===== src/rtl/fetch_pkg.sv =====
// Shared types and defaults for the instruction-fetch stage.
package fetch_pkg;
  localparam int ADDR_W_DEF   = 8;
  localparam int INSN_W_DEF   = 15;
  localparam int RETIRE_CNT_W = 16;

  typedef enum logic [1:0] {
    S_IDLE = 2'd0,
    S_READ = 2'd1,
    S_HALT = 2'd2
  } fetch_state_t;
endpackage


===== src/rtl/fetch_unit_if.sv =====
// Fetch-stage bus: phase levels, ROM port, branch/halt controls and fetch outputs.
// Optional macro FETCH_RETIRE_CNT_EN adds RETIRE_CNT.
interface fetch_unit_if
  import fetch_pkg::*;
#(
  parameter int ADDR_W = ADDR_W_DEF,
  parameter int INSN_W = INSN_W_DEF
);
  logic              PHASE_FT;
  logic              PHASE_WB;
  logic [INSN_W-1:0] ROM_DATA;
  logic              JUMP;
  logic [ADDR_W-1:0] JUMP_ADDR;
  logic              HALT;
  logic [ADDR_W-1:0] ROM_ADDR;
  logic [ADDR_W-1:0] PC;
  logic [INSN_W-1:0] IR;
  logic              IR_VALID;
  logic              HALTED;
`ifdef FETCH_RETIRE_CNT_EN
  logic [RETIRE_CNT_W-1:0] RETIRE_CNT;
`endif

  // fetch unit side
  modport master (
    input  PHASE_FT, PHASE_WB, ROM_DATA, JUMP, JUMP_ADDR, HALT,
`ifdef FETCH_RETIRE_CNT_EN
    output RETIRE_CNT,
`endif
    output ROM_ADDR, PC, IR, IR_VALID, HALTED
  );

  // clock generator / ROM / decode side
  modport slave (
    output PHASE_FT, PHASE_WB, ROM_DATA, JUMP, JUMP_ADDR, HALT,
`ifdef FETCH_RETIRE_CNT_EN
    input  RETIRE_CNT,
`endif
    input  ROM_ADDR, PC, IR, IR_VALID, HALTED
  );
endinterface


===== src/rtl/fetch_unit_phase_edge_det.sv =====
// Rising-edge detector for a phase level that is synchronous to CLK.
module phase_edge_det (
  input  logic CLK,
  input  logic RESET,
  input  logic level,
  output logic rise
);
  logic level_q;

  // remember last cycle's level
  always_ff @(posedge CLK or posedge RESET) begin
    if (RESET) level_q <= 1'b0;
    else       level_q <= level;
  end

  assign rise = level & ~level_q;
endmodule


===== src/rtl/fetch_unit.sv =====
// Instruction-fetch / program-counter stage of the 4-phase CPU.
// Optional macro FETCH_RETIRE_CNT_EN enables a saturating retire counter.
module fetch_unit
  import fetch_pkg::*;
#(
  parameter int                ADDR_W   = ADDR_W_DEF,
  parameter int                INSN_W   = INSN_W_DEF,
  parameter logic [ADDR_W-1:0] RESET_PC = '0
) (
  input logic         CLK,
  input logic         RESET,
  fetch_unit_if.master bus
);
  fetch_state_t      state, state_nxt;
  logic              ft_rise, wb_rise;
  logic              halted, capture, wb_take;
  logic [ADDR_W-1:0] pc;
  logic [INSN_W-1:0] ir;
  logic              ir_valid;

  phase_edge_det u_ft_edge (.CLK(CLK), .RESET(RESET), .level(bus.PHASE_FT), .rise(ft_rise));
  phase_edge_det u_wb_edge (.CLK(CLK), .RESET(RESET), .level(bus.PHASE_WB), .rise(wb_rise));

  assign halted  = (state == S_HALT);
  assign capture = (state == S_READ);
  // once halted, the whole stage is frozen until reset
  assign wb_take = wb_rise & ~halted;

  // state register
  always_ff @(posedge CLK or posedge RESET) begin
    if (RESET) state <= S_IDLE;
    else       state <= state_nxt;
  end

  // next state; a halting writeback overrides fetch start but a capture in S_READ still lands
  always_comb begin
    state_nxt = state;
    unique case (state)
      S_IDLE:  if (ft_rise) state_nxt = S_READ;
      S_READ:  state_nxt = S_IDLE;
      S_HALT:  state_nxt = S_HALT;
      default: state_nxt = S_IDLE;
    endcase
    if (wb_rise && bus.HALT) state_nxt = S_HALT;
  end

  // program counter: advance or redirect on writeback
  always_ff @(posedge CLK or posedge RESET) begin
    if (RESET)        pc <= RESET_PC;
    else if (wb_take) pc <= bus.JUMP ? bus.JUMP_ADDR : pc + ADDR_W'(1);
  end

  // instruction register; capture has priority over the writeback clear
  always_ff @(posedge CLK or posedge RESET) begin
    if (RESET) begin
      ir       <= '0;
      ir_valid <= 1'b0;
    end else if (capture) begin
      ir       <= bus.ROM_DATA;
      ir_valid <= 1'b1;
    end else if (wb_take) begin
      ir_valid <= 1'b0;
    end
  end

`ifdef FETCH_RETIRE_CNT_EN
  logic [RETIRE_CNT_W-1:0] retire_cnt;

  // count retired instructions, saturating
  always_ff @(posedge CLK or posedge RESET) begin
    if (RESET)                                        retire_cnt <= '0;
    else if (wb_take && ir_valid && retire_cnt != '1) retire_cnt <= retire_cnt + RETIRE_CNT_W'(1);
  end

  assign bus.RETIRE_CNT = retire_cnt;
`endif

  assign bus.ROM_ADDR = pc;
  assign bus.PC       = pc;
  assign bus.IR       = ir;
  assign bus.IR_VALID = ir_valid;
  assign bus.HALTED   = halted;
endmodule


===== src/flat_wrapper.sv =====
// flat-port wrapper written by rule: the top's interface ports become plain ports
module fetch_unit_flat import fetch_pkg::*;
#(
  parameter int                ADDR_W   = ADDR_W_DEF,
  parameter int                INSN_W   = INSN_W_DEF,
  parameter logic [ADDR_W-1:0] RESET_PC = '0
)
  (CLK, RESET, bus_PHASE_FT, bus_PHASE_WB, bus_ROM_DATA, bus_JUMP, bus_JUMP_ADDR, bus_HALT, bus_ROM_ADDR, bus_PC, bus_IR, bus_IR_VALID, bus_HALTED);
  fetch_unit_if #(.ADDR_W(ADDR_W), .INSN_W(INSN_W)) bus_i ();
  input logic CLK;
  input logic RESET;
  input wire logic [$bits(bus_i.PHASE_FT)-1:0] bus_PHASE_FT;
  input wire logic [$bits(bus_i.PHASE_WB)-1:0] bus_PHASE_WB;
  input wire logic [$bits(bus_i.ROM_DATA)-1:0] bus_ROM_DATA;
  input wire logic [$bits(bus_i.JUMP)-1:0] bus_JUMP;
  input wire logic [$bits(bus_i.JUMP_ADDR)-1:0] bus_JUMP_ADDR;
  input wire logic [$bits(bus_i.HALT)-1:0] bus_HALT;
  output wire logic [$bits(bus_i.ROM_ADDR)-1:0] bus_ROM_ADDR;
  output wire logic [$bits(bus_i.PC)-1:0] bus_PC;
  output wire logic [$bits(bus_i.IR)-1:0] bus_IR;
  output wire logic [$bits(bus_i.IR_VALID)-1:0] bus_IR_VALID;
  output wire logic [$bits(bus_i.HALTED)-1:0] bus_HALTED;
  assign bus_i.PHASE_FT = bus_PHASE_FT;
  assign bus_i.PHASE_WB = bus_PHASE_WB;
  assign bus_i.ROM_DATA = bus_ROM_DATA;
  assign bus_i.JUMP = bus_JUMP;
  assign bus_i.JUMP_ADDR = bus_JUMP_ADDR;
  assign bus_i.HALT = bus_HALT;
  assign bus_ROM_ADDR = bus_i.ROM_ADDR;
  assign bus_PC = bus_i.PC;
  assign bus_IR = bus_i.IR;
  assign bus_IR_VALID = bus_i.IR_VALID;
  assign bus_HALTED = bus_i.HALTED;
  fetch_unit #(.ADDR_W(ADDR_W), .INSN_W(INSN_W), .RESET_PC(RESET_PC)) u_core (.CLK(CLK), .RESET(RESET), .bus(bus_i));
endmodule

===== config.mk =====
export PLATFORM = ihp-sg13g2
export DESIGN_NAME = fetch_unit_flat
export DESIGN_NICKNAME = d
export VERILOG_FILES = /design/src/rtl/fetch_pkg.sv /design/src/rtl/fetch_unit_if.sv /design/src/rtl/fetch_unit_phase_edge_det.sv /design/src/rtl/fetch_unit.sv /design/src/flat_wrapper.sv
export SDC_FILE = /design/constraint.sdc
export NUM_CORES = 1
export LEC_CHECK = 0
export BUFFER_PORTS_ARGS = -buffer_cell sg13g2_buf_4
export CAP_MARGIN = 20
export CORE_MARGIN = 20
export CORE_UTILIZATION = 30
export CTS_CLUSTER_DIAMETER = 30
export CTS_CLUSTER_SIZE = 4
export DETAILED_ROUTE_END_ITERATION = 16
export GPL_ROUTABILITY_DRIVEN = 0
export SKIP_CTS_REPAIR_TIMING = 1
export SYNTH_ARGS = -nofsm -noshare
export SYNTH_HDL_FRONTEND = slang
export SYNTH_SLANG_ARGS = --single-unit

===== constraint.sdc =====
create_clock -name CLK -period 0.9 [get_ports CLK]
set_input_delay 0.045 -clock CLK [delete_from_list [all_inputs] [get_ports CLK]]
set_output_delay 0.045 -clock CLK [all_outputs]
set_load 0.005 [all_outputs]

===== ihp-sg13g2_excerpts/config.mk =====
# From ihp-sg13g2/config.mk (excerpt)
# A value set with ?= is a default, which the design's own settings replace.
export DONT_USE_CELLS += \
sg13g2_lgcp_1 \
sg13g2_sighold \
sg13g2_slgcp_1 \
sg13g2_dfrbp_2
export IO_PLACER_V ?= Metal2
export IO_PLACER_H ?= Metal3
export MIN_ROUTING_LAYER    ?= Metal2
export MAX_ROUTING_LAYER    ?= Metal5

===== ihp-sg13g2_excerpts/tech.lef =====
# From ihp-sg13g2/lef/sg13g2_tech.lef (excerpt)
LAYER Metal2
  TYPE ROUTING ;
  DIRECTION VERTICAL ;
  PITCH 0.48 ;
  WIDTH 0.20 ;
END Metal2
LAYER Metal3
  TYPE ROUTING ;
  DIRECTION HORIZONTAL ;
  PITCH 0.42 ;
  WIDTH 0.20 ;
END Metal3
LAYER Metal4
  TYPE ROUTING ;
  DIRECTION VERTICAL ;
  PITCH 0.48 ;
  WIDTH 0.20 ;
END Metal4
LAYER Metal5
  TYPE ROUTING ;
  DIRECTION HORIZONTAL ;
  PITCH 0.42 ;
  WIDTH 0.20 ;
END Metal5
# From ihp-sg13g2/lef/sg13g2_stdcell.lef (excerpt)
SITE CoreSite
  CLASS CORE ;
  SIZE 0.48 BY 3.78 ;
END CoreSite

===== ihp-sg13g2_excerpts/setRC.tcl =====
# From ihp-sg13g2/setRC.tcl (excerpt)
# Resistance in kohm and capacitance in pF, per um of wire. Final timing uses extracted values instead.
set_layer_rc -layer Metal2 -resistance 2.53519E-03 -capacitance 1.69121E-04
set_layer_rc -layer Metal3 -resistance 1.54329E-03 -capacitance 1.82832E-04
set_layer_rc -layer Metal4 -resistance 6.31424E-04 -capacitance 1.66454E-04
set_layer_rc -layer Metal5 -resistance 6.84051E-04 -capacitance 8.57431E-05
set_wire_rc -signal -resistance 2.07259E-03 -capacitance 1.73072E-04
set_wire_rc -clock -resistance 2.48603E-03 -capacitance 1.44812E-04

===== ihp-sg13g2_excerpts/cells.lib =====
/* Parts of the Liberty data used for synthesis and timing (excerpt, values as in the source).
   Cells: for some kinds of gate, the type with the most total area after synthesis (run 1). It also
   covers part of the worst setup path after synthesis (run 1). Delay tables are given for some arcs
   of that path, cut to the rows and columns near its slews and loads. Further tables are examples,
   with their first few index points only. Everything else is left out. */
/* ihp-sg13g2/lib/sg13g2_stdcell_typ_1p20V_25C.lib */
library (sg13g2_stdcell_typ_1p20V_25C) {
  delay_model : table_lookup;
  capacitive_load_unit (1,pf);
  leakage_power_unit : "1pW";
  time_unit : "1ns";
  voltage_unit : "1V";
  nom_temperature : 25;
  nom_voltage : 1.2;
  operating_conditions (sg13g2_stdcell_typ_1p20V_25C) {
    process : 1;
    temperature : 25;
    voltage : 1.2;
  }
  power_lut_template (POWER_7x7ds1) {
    variable_1 : input_transition_time;
    variable_2 : total_output_net_capacitance;
  }
  lu_table_template (TIMING_DELAY_7x7ds1) {
    variable_1 : input_net_transition;
    variable_2 : total_output_net_capacitance;
  }
  power_lut_template (passive_POWER_7x1ds1) {
    variable_1 : input_transition_time;
  }
  cell (sg13g2_and4_1) {
    area : 14.5152;
    pin (X) {
      direction : "output";
      function : "(A*B*C*D)";
      timing () {
        related_pin : "D";
        timing_sense : positive_unate;
        timing_type : combinational;
        cell_rise (TIMING_DELAY_7x7ds1) {
          index_1 ("0.0186, 0.0966");
          index_2 ("0.001, 0.0234");
          values ( \
            "0.139669, 0.222515", \
            "0.167619, 0.250848" \
          );
        }
      }
    }
    pin (A) {
      direction : "input";
      capacitance : 0.00236977;
      rise_capacitance : 0.0023564;
      fall_capacitance : 0.00238314;
    }
    pin (B) {
      direction : "input";
      capacitance : 0.00249579;
      rise_capacitance : 0.00253026;
      fall_capacitance : 0.00246131;
    }
    pin (C) {
      direction : "input";
      capacitance : 0.00249119;
      rise_capacitance : 0.00253497;
      fall_capacitance : 0.00244741;
    }
    pin (D) {
      direction : "input";
      capacitance : 0.00249915;
      rise_capacitance : 0.00255237;
      fall_capacitance : 0.00244592;
    }
  }
  cell (sg13g2_buf_1) {
    area : 7.2576;
    cell_leakage_power : 110.317;
    pin (X) {
      direction : "output";
      function : "A";
    }
    pin (A) {
      direction : "input";
      capacitance : 0.00226339;
      rise_capacitance : 0.00229273;
      fall_capacitance : 0.00223405;
    }
  }
  cell (sg13g2_buf_4) {
    area : 14.5152;
    pin (X) {
      direction : "output";
      function : "A";
      timing () {
        related_pin : "A";
        timing_sense : positive_unate;
        timing_type : combinational;
        cell_fall (TIMING_DELAY_7x7ds1) {
          index_1 ("0.0186, 0.0966");
          index_2 ("0.001, 0.0936");
          values ( \
            "0.0624446, 0.126646", \
            "0.0998451, 0.165055" \
          );
        }
      }
    }
    pin (A) {
      direction : "input";
      capacitance : 0.00370215;
      rise_capacitance : 0.0038592;
      fall_capacitance : 0.00354511;
    }
  }
  cell (sg13g2_dfrbpq_1) {
    area : 48.9888;
    cell_leakage_power : 510.516;
    pin (Q) {
      direction : "output";
      function : "IQ";
    }
    pin (CLK) {
      direction : "input";
      capacitance : 0.00276968;
      rise_capacitance : 0.00296935;
      fall_capacitance : 0.00253673;
      internal_power () {
        rise_power (passive_POWER_7x1ds1) {
          index_1 ("0.0186, 0.0966");
          values ( \
            "0.0110468, 0.0106605" \
          );
        }
      }
    }
    pin (D) {
      direction : "input";
      capacitance : 0.00141962;
      rise_capacitance : 0.00140953;
      fall_capacitance : 0.00142972;
    }
    pin (RESET_B) {
      direction : "input";
      capacitance : 0.00508666;
      rise_capacitance : 0.00509659;
      fall_capacitance : 0.00507838;
    }
    ff (IQ,IQN) {
      clear : "RESET_B'";
      clocked_on : "CLK";
      next_state : "D";
    }
  }
  cell (sg13g2_mux2_1) {
    area : 18.144;
    cell_leakage_power : 246.339;
    pin (X) {
      direction : "output";
      function : "(!S*A0)+(S*A1)";
      internal_power () {
        related_pin : "S";
        rise_power (POWER_7x7ds1) {
          index_1 ("0.0186, 0.0966, 0.174");
          index_2 ("0.001, 0.0234");
          values ( \
            "0.00907677, 0.00945737", \
            "0.00898543, 0.00934673", \
            "0.00895423, 0.00924473" \
          );
        }
      }
    }
    pin (A0) {
      direction : "input";
      capacitance : 0.00278055;
      rise_capacitance : 0.00282301;
      fall_capacitance : 0.00273808;
    }
    pin (A1) {
      direction : "input";
      capacitance : 0.00288461;
      rise_capacitance : 0.0029269;
      fall_capacitance : 0.00284232;
    }
    pin (S) {
      direction : "input";
      capacitance : 0.00505031;
      rise_capacitance : 0.00509659;
      fall_capacitance : 0.00500403;
    }
  }
  cell (sg13g2_nand4_1) {
    area : 10.8864;
    pin (Y) {
      direction : "output";
      function : "!(A*B*C*D)";
      timing () {
        related_pin : "B";
        timing_sense : negative_unate;
        timing_type : combinational;
        cell_fall (TIMING_DELAY_7x7ds1) {
          index_1 ("0.0966, 0.174");
          index_2 ("0.001, 0.0234");
          values ( \
            "0.0971045, 0.281225", \
            "0.115536, 0.311595" \
          );
        }
      }
    }
    pin (A) {
      direction : "input";
      capacitance : 0.00287103;
      rise_capacitance : 0.00290247;
      fall_capacitance : 0.00283958;
    }
    pin (B) {
      direction : "input";
      capacitance : 0.00301034;
      rise_capacitance : 0.00310698;
      fall_capacitance : 0.00291369;
    }
    pin (C) {
      direction : "input";
      capacitance : 0.00302907;
      rise_capacitance : 0.00313842;
      fall_capacitance : 0.00291972;
    }
    pin (D) {
      direction : "input";
      capacitance : 0.00299934;
      rise_capacitance : 0.00312127;
      fall_capacitance : 0.00287742;
    }
  }
  cell (sg13g2_nor3_2) {
    area : 16.3296;
    pin (Y) {
      direction : "output";
      function : "!(A+B+C)";
      timing () {
        related_pin : "B";
        timing_sense : negative_unate;
        timing_type : combinational;
        cell_rise (TIMING_DELAY_7x7ds1) {
          index_1 ("0.0186, 0.0966");
          index_2 ("0.001, 0.0468, 0.078");
          values ( \
            "0.0646975, 0.269395, 0.406645", \
            "0.0892436, 0.298488, 0.43628" \
          );
        }
      }
    }
    pin (A) {
      direction : "input";
      capacitance : 0.00575969;
      rise_capacitance : 0.00569391;
      fall_capacitance : 0.00582547;
    }
    pin (B) {
      direction : "input";
      capacitance : 0.0057518;
      rise_capacitance : 0.00575015;
      fall_capacitance : 0.00575344;
    }
    pin (C) {
      direction : "input";
      capacitance : 0.00557185;
      rise_capacitance : 0.00574315;
      fall_capacitance : 0.00540054;
    }
  }
  cell (sg13g2_o21ai_1) {
    area : 9.072;
    cell_leakage_power : 126.64;
    pin (Y) {
      direction : "output";
      function : "!((A1+A2)*B1)";
    }
    pin (A1) {
      direction : "input";
      capacitance : 0.00337155;
      rise_capacitance : 0.00346418;
      fall_capacitance : 0.00327892;
    }
    pin (A2) {
      direction : "input";
      capacitance : 0.0033406;
      rise_capacitance : 0.00352754;
      fall_capacitance : 0.00315366;
    }
    pin (B1) {
      direction : "input";
      capacitance : 0.00320963;
      rise_capacitance : 0.00329962;
      fall_capacitance : 0.00311964;
    }
  }
}

* Cells and area after synthesis (run 1), for the excerpt's cell types *
instances and area
  library cell                   number  total area (um^2)
  dfrbpq_1                       28      1371.7
  mux2_1                         15      272.2
  o21ai_1                        15      136.1
  buf_1                          10      72.6
  buf_4                          2       29.0
  nor3_2                         1       16.3
  and4_1                         1       14.5
  nand4_1                        1       10.9
  types not in the excerpt (16)  44      402.7
  total                          117     2326.0

* Slew, load and delay along the worst setup path after synthesis (run 1) *
Ideal clock, no wire load.

launch
  path kind = register -> register
  launch clock arrival = 0.0000 ns

arcs
  library cell  timing arc  edge in and out  slew at the input (ns)  load (pF)  arc delay (ns)
  dfrbpq_1      CLK -> Q    rise -> rise     0.0000                  0.0232     0.2119
  nand4_1       B -> Y      rise -> fall     0.1024                  0.0036     0.1195
  buf_4         A -> X      fall -> fall     0.0856                  0.0230     0.1100
  nor3_2        B -> Y      fall -> rise     0.0344                  0.0061     0.0925
  and4_1        D -> X      rise -> rise     0.0818                  0.0057     0.1798
  nor4_2        D -> Y      rise -> fall     0.0497                  0.0014     0.0336

at the end point
  arrival = 0.7473 ns
  data required time = 0.7748 ns
  setup slack = 0.0275 ns

==> run_results.csv, run 1 <==
group,metric,value,unit
outcome,status,"finished clean",
synth,synth_top_area_share,58.97,%
min_path,hold_depth,3,
routing,drc,0,
synth,synth-seq-cells,28,
global_route,grt_max_degree,9,
timing,tightestPinTransition,234.2,ps
timing,finalSetupViolCount,0,
critical_path,worstPathRequired,980,ps
routing,routedWlPerCell,26.98,um
floorplan,die_h,128.1,um
placement,portBuffers,61,
power_and_ir_drop,p_seq_share,57.8,%
floorplan,n_tap_cell,0,
placement,hpwl,4.262,mm
critical_path,path_max_fanout,6,
critical_path,crit_cells,6,
floorplan,die_x,128.1,um
routing,drtPass1Iterations,4,
routing,drtIter0Drc,28,
critical_path,max_stage_delay,190,ps
routing,viasPerCell,5.434,
global_route,antenna_found_initial,0,
power_and_ir_drop,vdd_drop_max,0.005960,V
cts,cts_tree,"done",
synth,synth_nets,146,
timing,finClkSkew,1.448,ps
timing,period_share,97.83,%
synth,ys_top_cells_by_area,"dfrbpq_1, mux2_1, o21ai_1",
global_route,grt_usage,4.417,%
floorplan,die-area,16400,sq um
critical_path,crit_end,"u_core.bus.PC[5]",
routing,dr_wl_metal4,9,um
power_and_ir_drop,p_switching,949.9,uW
timing,slew_headroom,90.66,%
floorplan,ios,62,
cts,clk_pin_slew,50,ps
finish,antenna_cells,0,
synth,syn-cell-area,2326,sq um
synth,avgSynthCellArea,19.88,sq um
cts,cts_sinks,28,
critical_path,cp-start-kind,"flop",
finish,stdcell_count,189,
floorplan,start_util,31.84,%
min_path,holdCritPathClass,"in -> reg",
finish,seq_area,1374,sq um
finish,multi_input_area,794.7,sq um
routing,drt-metal2-wl,2.420,mm
timing,holdWs,30.50,ps
timing,timing.fmax,1136,MHz
critical_path,cp_data_arrival_time,960,ps
timing,drv_fanout,0,
cts,numCtsBuffers,5,
critical_path,r2r_start,"u_core.bus.PC[3]",
global_route,grt_pass1_vias,1146,
timing,min_period,880.5,ps
timing,hold_viol_final,0,
finish,fillers,441,
power_and_ir_drop,leakagePower,0.2719,uW
cts,cts.path.max_buffers,2,
cts,htree_levels,2,
finish,area_growth,43.53,%
power_and_ir_drop,p_per_area,1322,nW/um^2
synth,synth_top_flop_cell,"dfrbpq_1",
power_and_ir_drop,p_comb_share,32.0,%
critical_path,path_delay_family,"buffers and inverters",
floorplan,coreArea,7305,sq um
cts,clk-insertion-delay-late,190,ps
job,drv_cap,0,
power_and_ir_drop,finalPower,4414,uW
synth,synth_warnings,1,
critical_path,endpoint_kind,"flop",
critical_path,reg2reg_to,"u_core.bus.PC[5]",
global_route,grt-ovfl-total,0,
critical_path,cp-startpoint,"u_core.bus.PC[3]",
placement,placedCellCount,179,
critical_path,critPathSlowestCell,"dfrbpq_1",
routing,antenna_left,0,
power_and_ir_drop,p_sw_share,21.52,%
critical_path,cp_num_buf_inv,2,
timing,rsz0062_at_grt,"yes",
routing,routed_wl,5.100,mm
power_and_ir_drop,clockPowerShare,10.2,%
synth,synth_top_area_cell,"dfrbpq_1",
critical_path,rrSetupSlack,20,ps
routing,via_count,1027,
timing,tns,0,ps
synth,yosys-top-cells-count,"dfrbpq_1, mux2_1, o21ai_1, buf_1",
finish,fin_nets,220,
synth,ys_seq_area_share,58.97,%
synth,synth_cell_types,24,
cts,root_buffer,"buf_4",
routing,wl_metal3,2.670,mm
floorplan,num_rows,22,
power_and_ir_drop,power.internal,3464,uW
synth,post-synth-top-count-cell,"dfrbpq_1",
finish,drive_gt1_share,40.74,%
critical_path,crit_chain,"nand4_1, buf_2, buf_1, o21ai_1, a21oi_1, nor2b_1",
synth,syn_inst,117,
global_route,grt_pass1_wl,7.718,mm
critical_path,worstRegToRegCells,6,
timing,maxSlewViolCount,0,
critical_path,worstSetupPathType,"reg -> reg",
sequential cells by signal, summed over array words and instances, names as in the netlist:
name                      count
u_core.bus.IR                15
u_core.u_wb_edge.level_q      1
u_core.u_ft_edge.level_q      1
u_core.state                  2
u_core.bus.IR_VALID           1
u_core.bus.PC                 8
cells in the final DEF (no fill, tap or decap):
cell,n
nor3_2,2
nor3_1,1
nor4_2,1
nor2b_2,1
nor4_1,1
a21o_1,2
and4_1,1
nor2_1,5
dfrbpq_2,1
dfrbpq_1,27
o21ai_1,15
inv_1,6
nand2b_1,3
nor2b_1,2
dlygate4sd3_1,2
a22oi_1,2
a21oi_1,6
mux2_1,15
nand4_1,1
buf_1,12
and2_1,5
buf_2,5
nand3_1,1
nand2_1,5
buf_4,67
logic make-up (layout without fill, tap and decap cells):
group / after synthesis / count (layout) / share of synthesized area (%)
simple gates: 29 / 29 / 11.93
mux: 15 / 15 / 11.70
compound gates: 25 / 25 / 10.22
buf+inv: 20 / 92 / 7.177
flops: 28 / 28 / 58.97
through the flow:
| stage | instance area (sq um) | utilization, % | setup slack [ps] |
|---|---|---|---|
| 2_1_floorplan | 2326 | - | 27.53 |
| 3_3_place_gp | 3201 | 43.82 | 49.15 |
| 3_5_place_dp | 3201 | 43.82 | 24.61 |
| 4_1_cts | 3273 | 44.81 | 9.980 |
| 5_1_grt | 3339 | 45.70 | -38.31 |
| 6_report | 3339 | 45.70 | 19.52 |
layout make-up:
class | instances | share of cell area (%)
Inverter | 6 | 0.9783
Clock buffer | 5 | 2.174
Multi-Input combinational cell | 69 | 23.80
Sequential cell | 28 | 41.14
Timing Repair Buffer | 81 | 31.90
metal layers:
metal,part of all wire [%],vias to the layer above,track usage (%)
Metal4,0.18,0,0
Metal5,0,-,0
Metal1,-,561,-
Metal3,52,4,8.101
Metal2,47,462,9.721
worst min-delay path by stage:
stage,endpoint,slack (ps),from
after floorplan,u_core.u_ft_edge.level_q,80,bus_PHASE_FT
after global placement,u_core.u_wb_edge.level_q,140,bus_PHASE_WB
after detailed placement,u_core.u_wb_edge.level_q,140,bus_PHASE_WB
after CTS,u_core.u_ft_edge.level_q,-70,bus_PHASE_FT
after global routing,u_core.bus.IR[5],20,bus_ROM_DATA[5]
final,u_core.state[1],30,bus_HALT
worst register-to-register path: stages, from the launching register on:
cell,delay [ps]
dfrbpq_1,190
nand4_1,110
buf_2,120
buf_1,90
o21ai_1,100
a21oi_1,90
nor2b_1,50
power groups by stage:
stage	logic, uW	clock network (uW)	registers, uW
after global routing	1540	516	2590
after global placement	1400	0	2550
after CTS	1420	468	2550
final	1410	449	2550
after floorplan	479	0	2550
after detailed placement	1410	0	2570
No activity file was read; power rests on OpenSTA's default activity.
==> inputs of run 2 (changes only) <==
--- a/config.mk
+++ b/config.mk
@@ -13,6 +13,7 @@
 export CTS_CLUSTER_SIZE = 4
 export DETAILED_ROUTE_END_ITERATION = 16
 export GPL_ROUTABILITY_DRIVEN = 0
+export HOLD_SLACK_MARGIN = 0.08
 export SKIP_CTS_REPAIR_TIMING = 1
 export SYNTH_ARGS = -nofsm -noshare
 export SYNTH_HDL_FRONTEND = slang
==> run 2 against run 1 <==
  * Power is 1.4% higher
  * Final cell count grew 10%
  * Final area increased by 9.3%
  * Count of clock-buffer cells in the layout unchanged
  * Combinational power grew 4%
  * Critical path depth did not move
  * Clock power hardly changed
  * Register-to-register slack about the same
  * Via count increased by 5.8%
  * Critical endpoint unchanged
  * Largest cell class is now buffers
  * Largest power group unchanged
==> run_results.csv, run 2 (same netlist as run 1, synthesis figures left out) <==
group,metric,value,unit
routing,via_count,1087,
floorplan,die_h,128.1,um
routing,dr_wl_metal4,9,um
global_route,grt_pass1_vias,1146,
outcome,status,"finished clean",
timing,min_period,876.4,ps
timing,drv_fanout,0,
min_path,holdCritPathClass,"in -> reg",
cts,cts_tree,"done",
global_route,grt_usage,4.417,%
critical_path,crit_chain,"nand4_1, buf_2, buf_1, o21ai_1, a21oi_1, nor2b_1",
finish,stdcell_count,208,
job,drv_cap,0,
floorplan,start_util,31.84,%
critical_path,path_max_fanout,6,
critical_path,worstPathRequired,970,ps
critical_path,cp_data_arrival_time,950,ps
finish,antenna_cells,0,
finish,most-common-layout-cells,"buf_4, dfrbpq_1, dlygate4sd3_1",
power_and_ir_drop,clockPowerShare,10.0,%
timing,rsz0062_at_grt,"yes",
placement,portBuffers,61,
min_path,hold_path_startpoint,"bus_JUMP",
cts,root_buffer,"buf_4",
timing,holdWs,87.76,ps
routing,antenna_left,0,
critical_path,cp-startpoint,"u_core.bus.PC[3]",
routing,routedWlPerCell,25.34,um
timing,maxSlewViolCount,0,
timing,worst_slack,23.58,ps
cts,cts_sinks,28,
routing,viasPerCell,5.226,
timing,timing.fmax,1141,MHz
finish,drive_gt1_share,37.02,%
floorplan,n_tap_cell,0,
placement,post-place-ws,24.61,ps
critical_path,cp-start-kind,"flop",
power_and_ir_drop,p_switching,965.9,uW
finish,fillers,415,
timing,period_share,97.38,%
timing,slew_headroom,91.10,%
routing,drc,0,
critical_path,critPathSlowestCell,"dfrbpq_1",
power_and_ir_drop,p_per_area,1226,nW/um^2
power_and_ir_drop,p_seq_share,57.1,%
cts,cts.path.max_buffers,2,
timing,hold_viol_final,0,
floorplan,die_x,128.1,um
global_route,antenna_found_initial,0,
timing,finalSetupViolCount,0,
floorplan,coreArea,7305,sq um
timing,finClkSkew,2.975,ps
floorplan,num_rows,22,
global_route,grt_pass1_wl,7.718,mm
routing,drt-metal2-wl,2.574,mm
global_route,grt_max_degree,9,
global_route,grt-ovfl-total,0,
routing,wl_metal3,2.687,mm
power_and_ir_drop,p_sw_share,21.59,%
finish,fin_nets,239,
power_and_ir_drop,power.internal,3508,uW
finish,stdcell_area,3649,sq um
finish,area_growth,56.86,%
placement,placedCellCount,179,
routing,drtPass1Iterations,4,
critical_path,max_stage_delay,190,ps
finish,final_common_cell,"buf_4",
cts,clk_pin_slew,50,ps
floorplan,die-area,16400,sq um
critical_path,r2r_start,"u_core.bus.PC[3]",
placement,placed_area,3201,sq um
finish,largest_reg_flops,15,
critical_path,endpoint_kind,"flop",
routing,routed_wl,5.271,mm
critical_path,worstSetupPathType,"reg -> reg",
timing,tightestPinTransition,223.2,ps
routing,drtIter0Drc,25,
power_and_ir_drop,leakagePower,0.2609,uW
cts,clk-insertion-delay-late,190,ps
floorplan,ios,62,
power_and_ir_drop,vdd_drop_max,0.005979,V
finish,fin_util,49.95,%
cts,htree_levels,2,
placement,hpwl,4.262,mm
power_and_ir_drop,p_comb_share,32.9,%
cts,numCtsBuffers,5,
## run 2: routing by layer
layer	track usage (%)	share of wire, %	up-vias
Metal1	-	-	599
Metal5	0	0	-
Metal2	9.721	49	484
Metal4	0	0.17	0
Metal3	8.101	51	4
## run 2: final cells by class
type                    count  area [sq um]  share of cell area [%]
multi-input cells          69         794.7                   21.78
flip-flops and latches     28          1374                   37.64
repair buffers            100          1375                   37.69
clock buffers               5         72.58                   1.989
inverters                   6         32.66                  0.8951
## run 2: final timing paths
kind                                    endpoint  cells after the start  slack, ps
worst max-delay path            u_core.bus.PC[5]                      6         20
worst min-delay path            u_core.bus.PC[4]                      3         90
worst max register to register  u_core.bus.PC[5]                      6         20
worst min register to register   u_core.state[0]                      2        320
max in group asynchronous       u_core.bus.IR[3]                      3        440
min in group asynchronous       u_core.bus.IR[6]                      2        160
## run 2: stage by stage
step	setup TNS [ps]	total power [uW]
after floorplan	0	3024
after global placement	0	3948
after detailed placement	0	3984
after CTS	0	4438
after global routing	-90.75	4706
final	0	4474
## run 2: power by group through the flow
stage	clock (uW)	combinational (uW)	sequential (uW)
final	447	1470	2550
after global routing	510	1600	2590
after CTS	468	1420	2550
after detailed placement	0	1410	2570
after global placement	0	1400	2550
after floorplan	0	479	2550
## run 2: worst max-delay path: cells and delay by family (launching register included)
family / cells / cell delay (ps)
buf+inv: 2 / 210
flops: 1 / 190
compound gates: 2 / 190
simple gates: 2 / 160
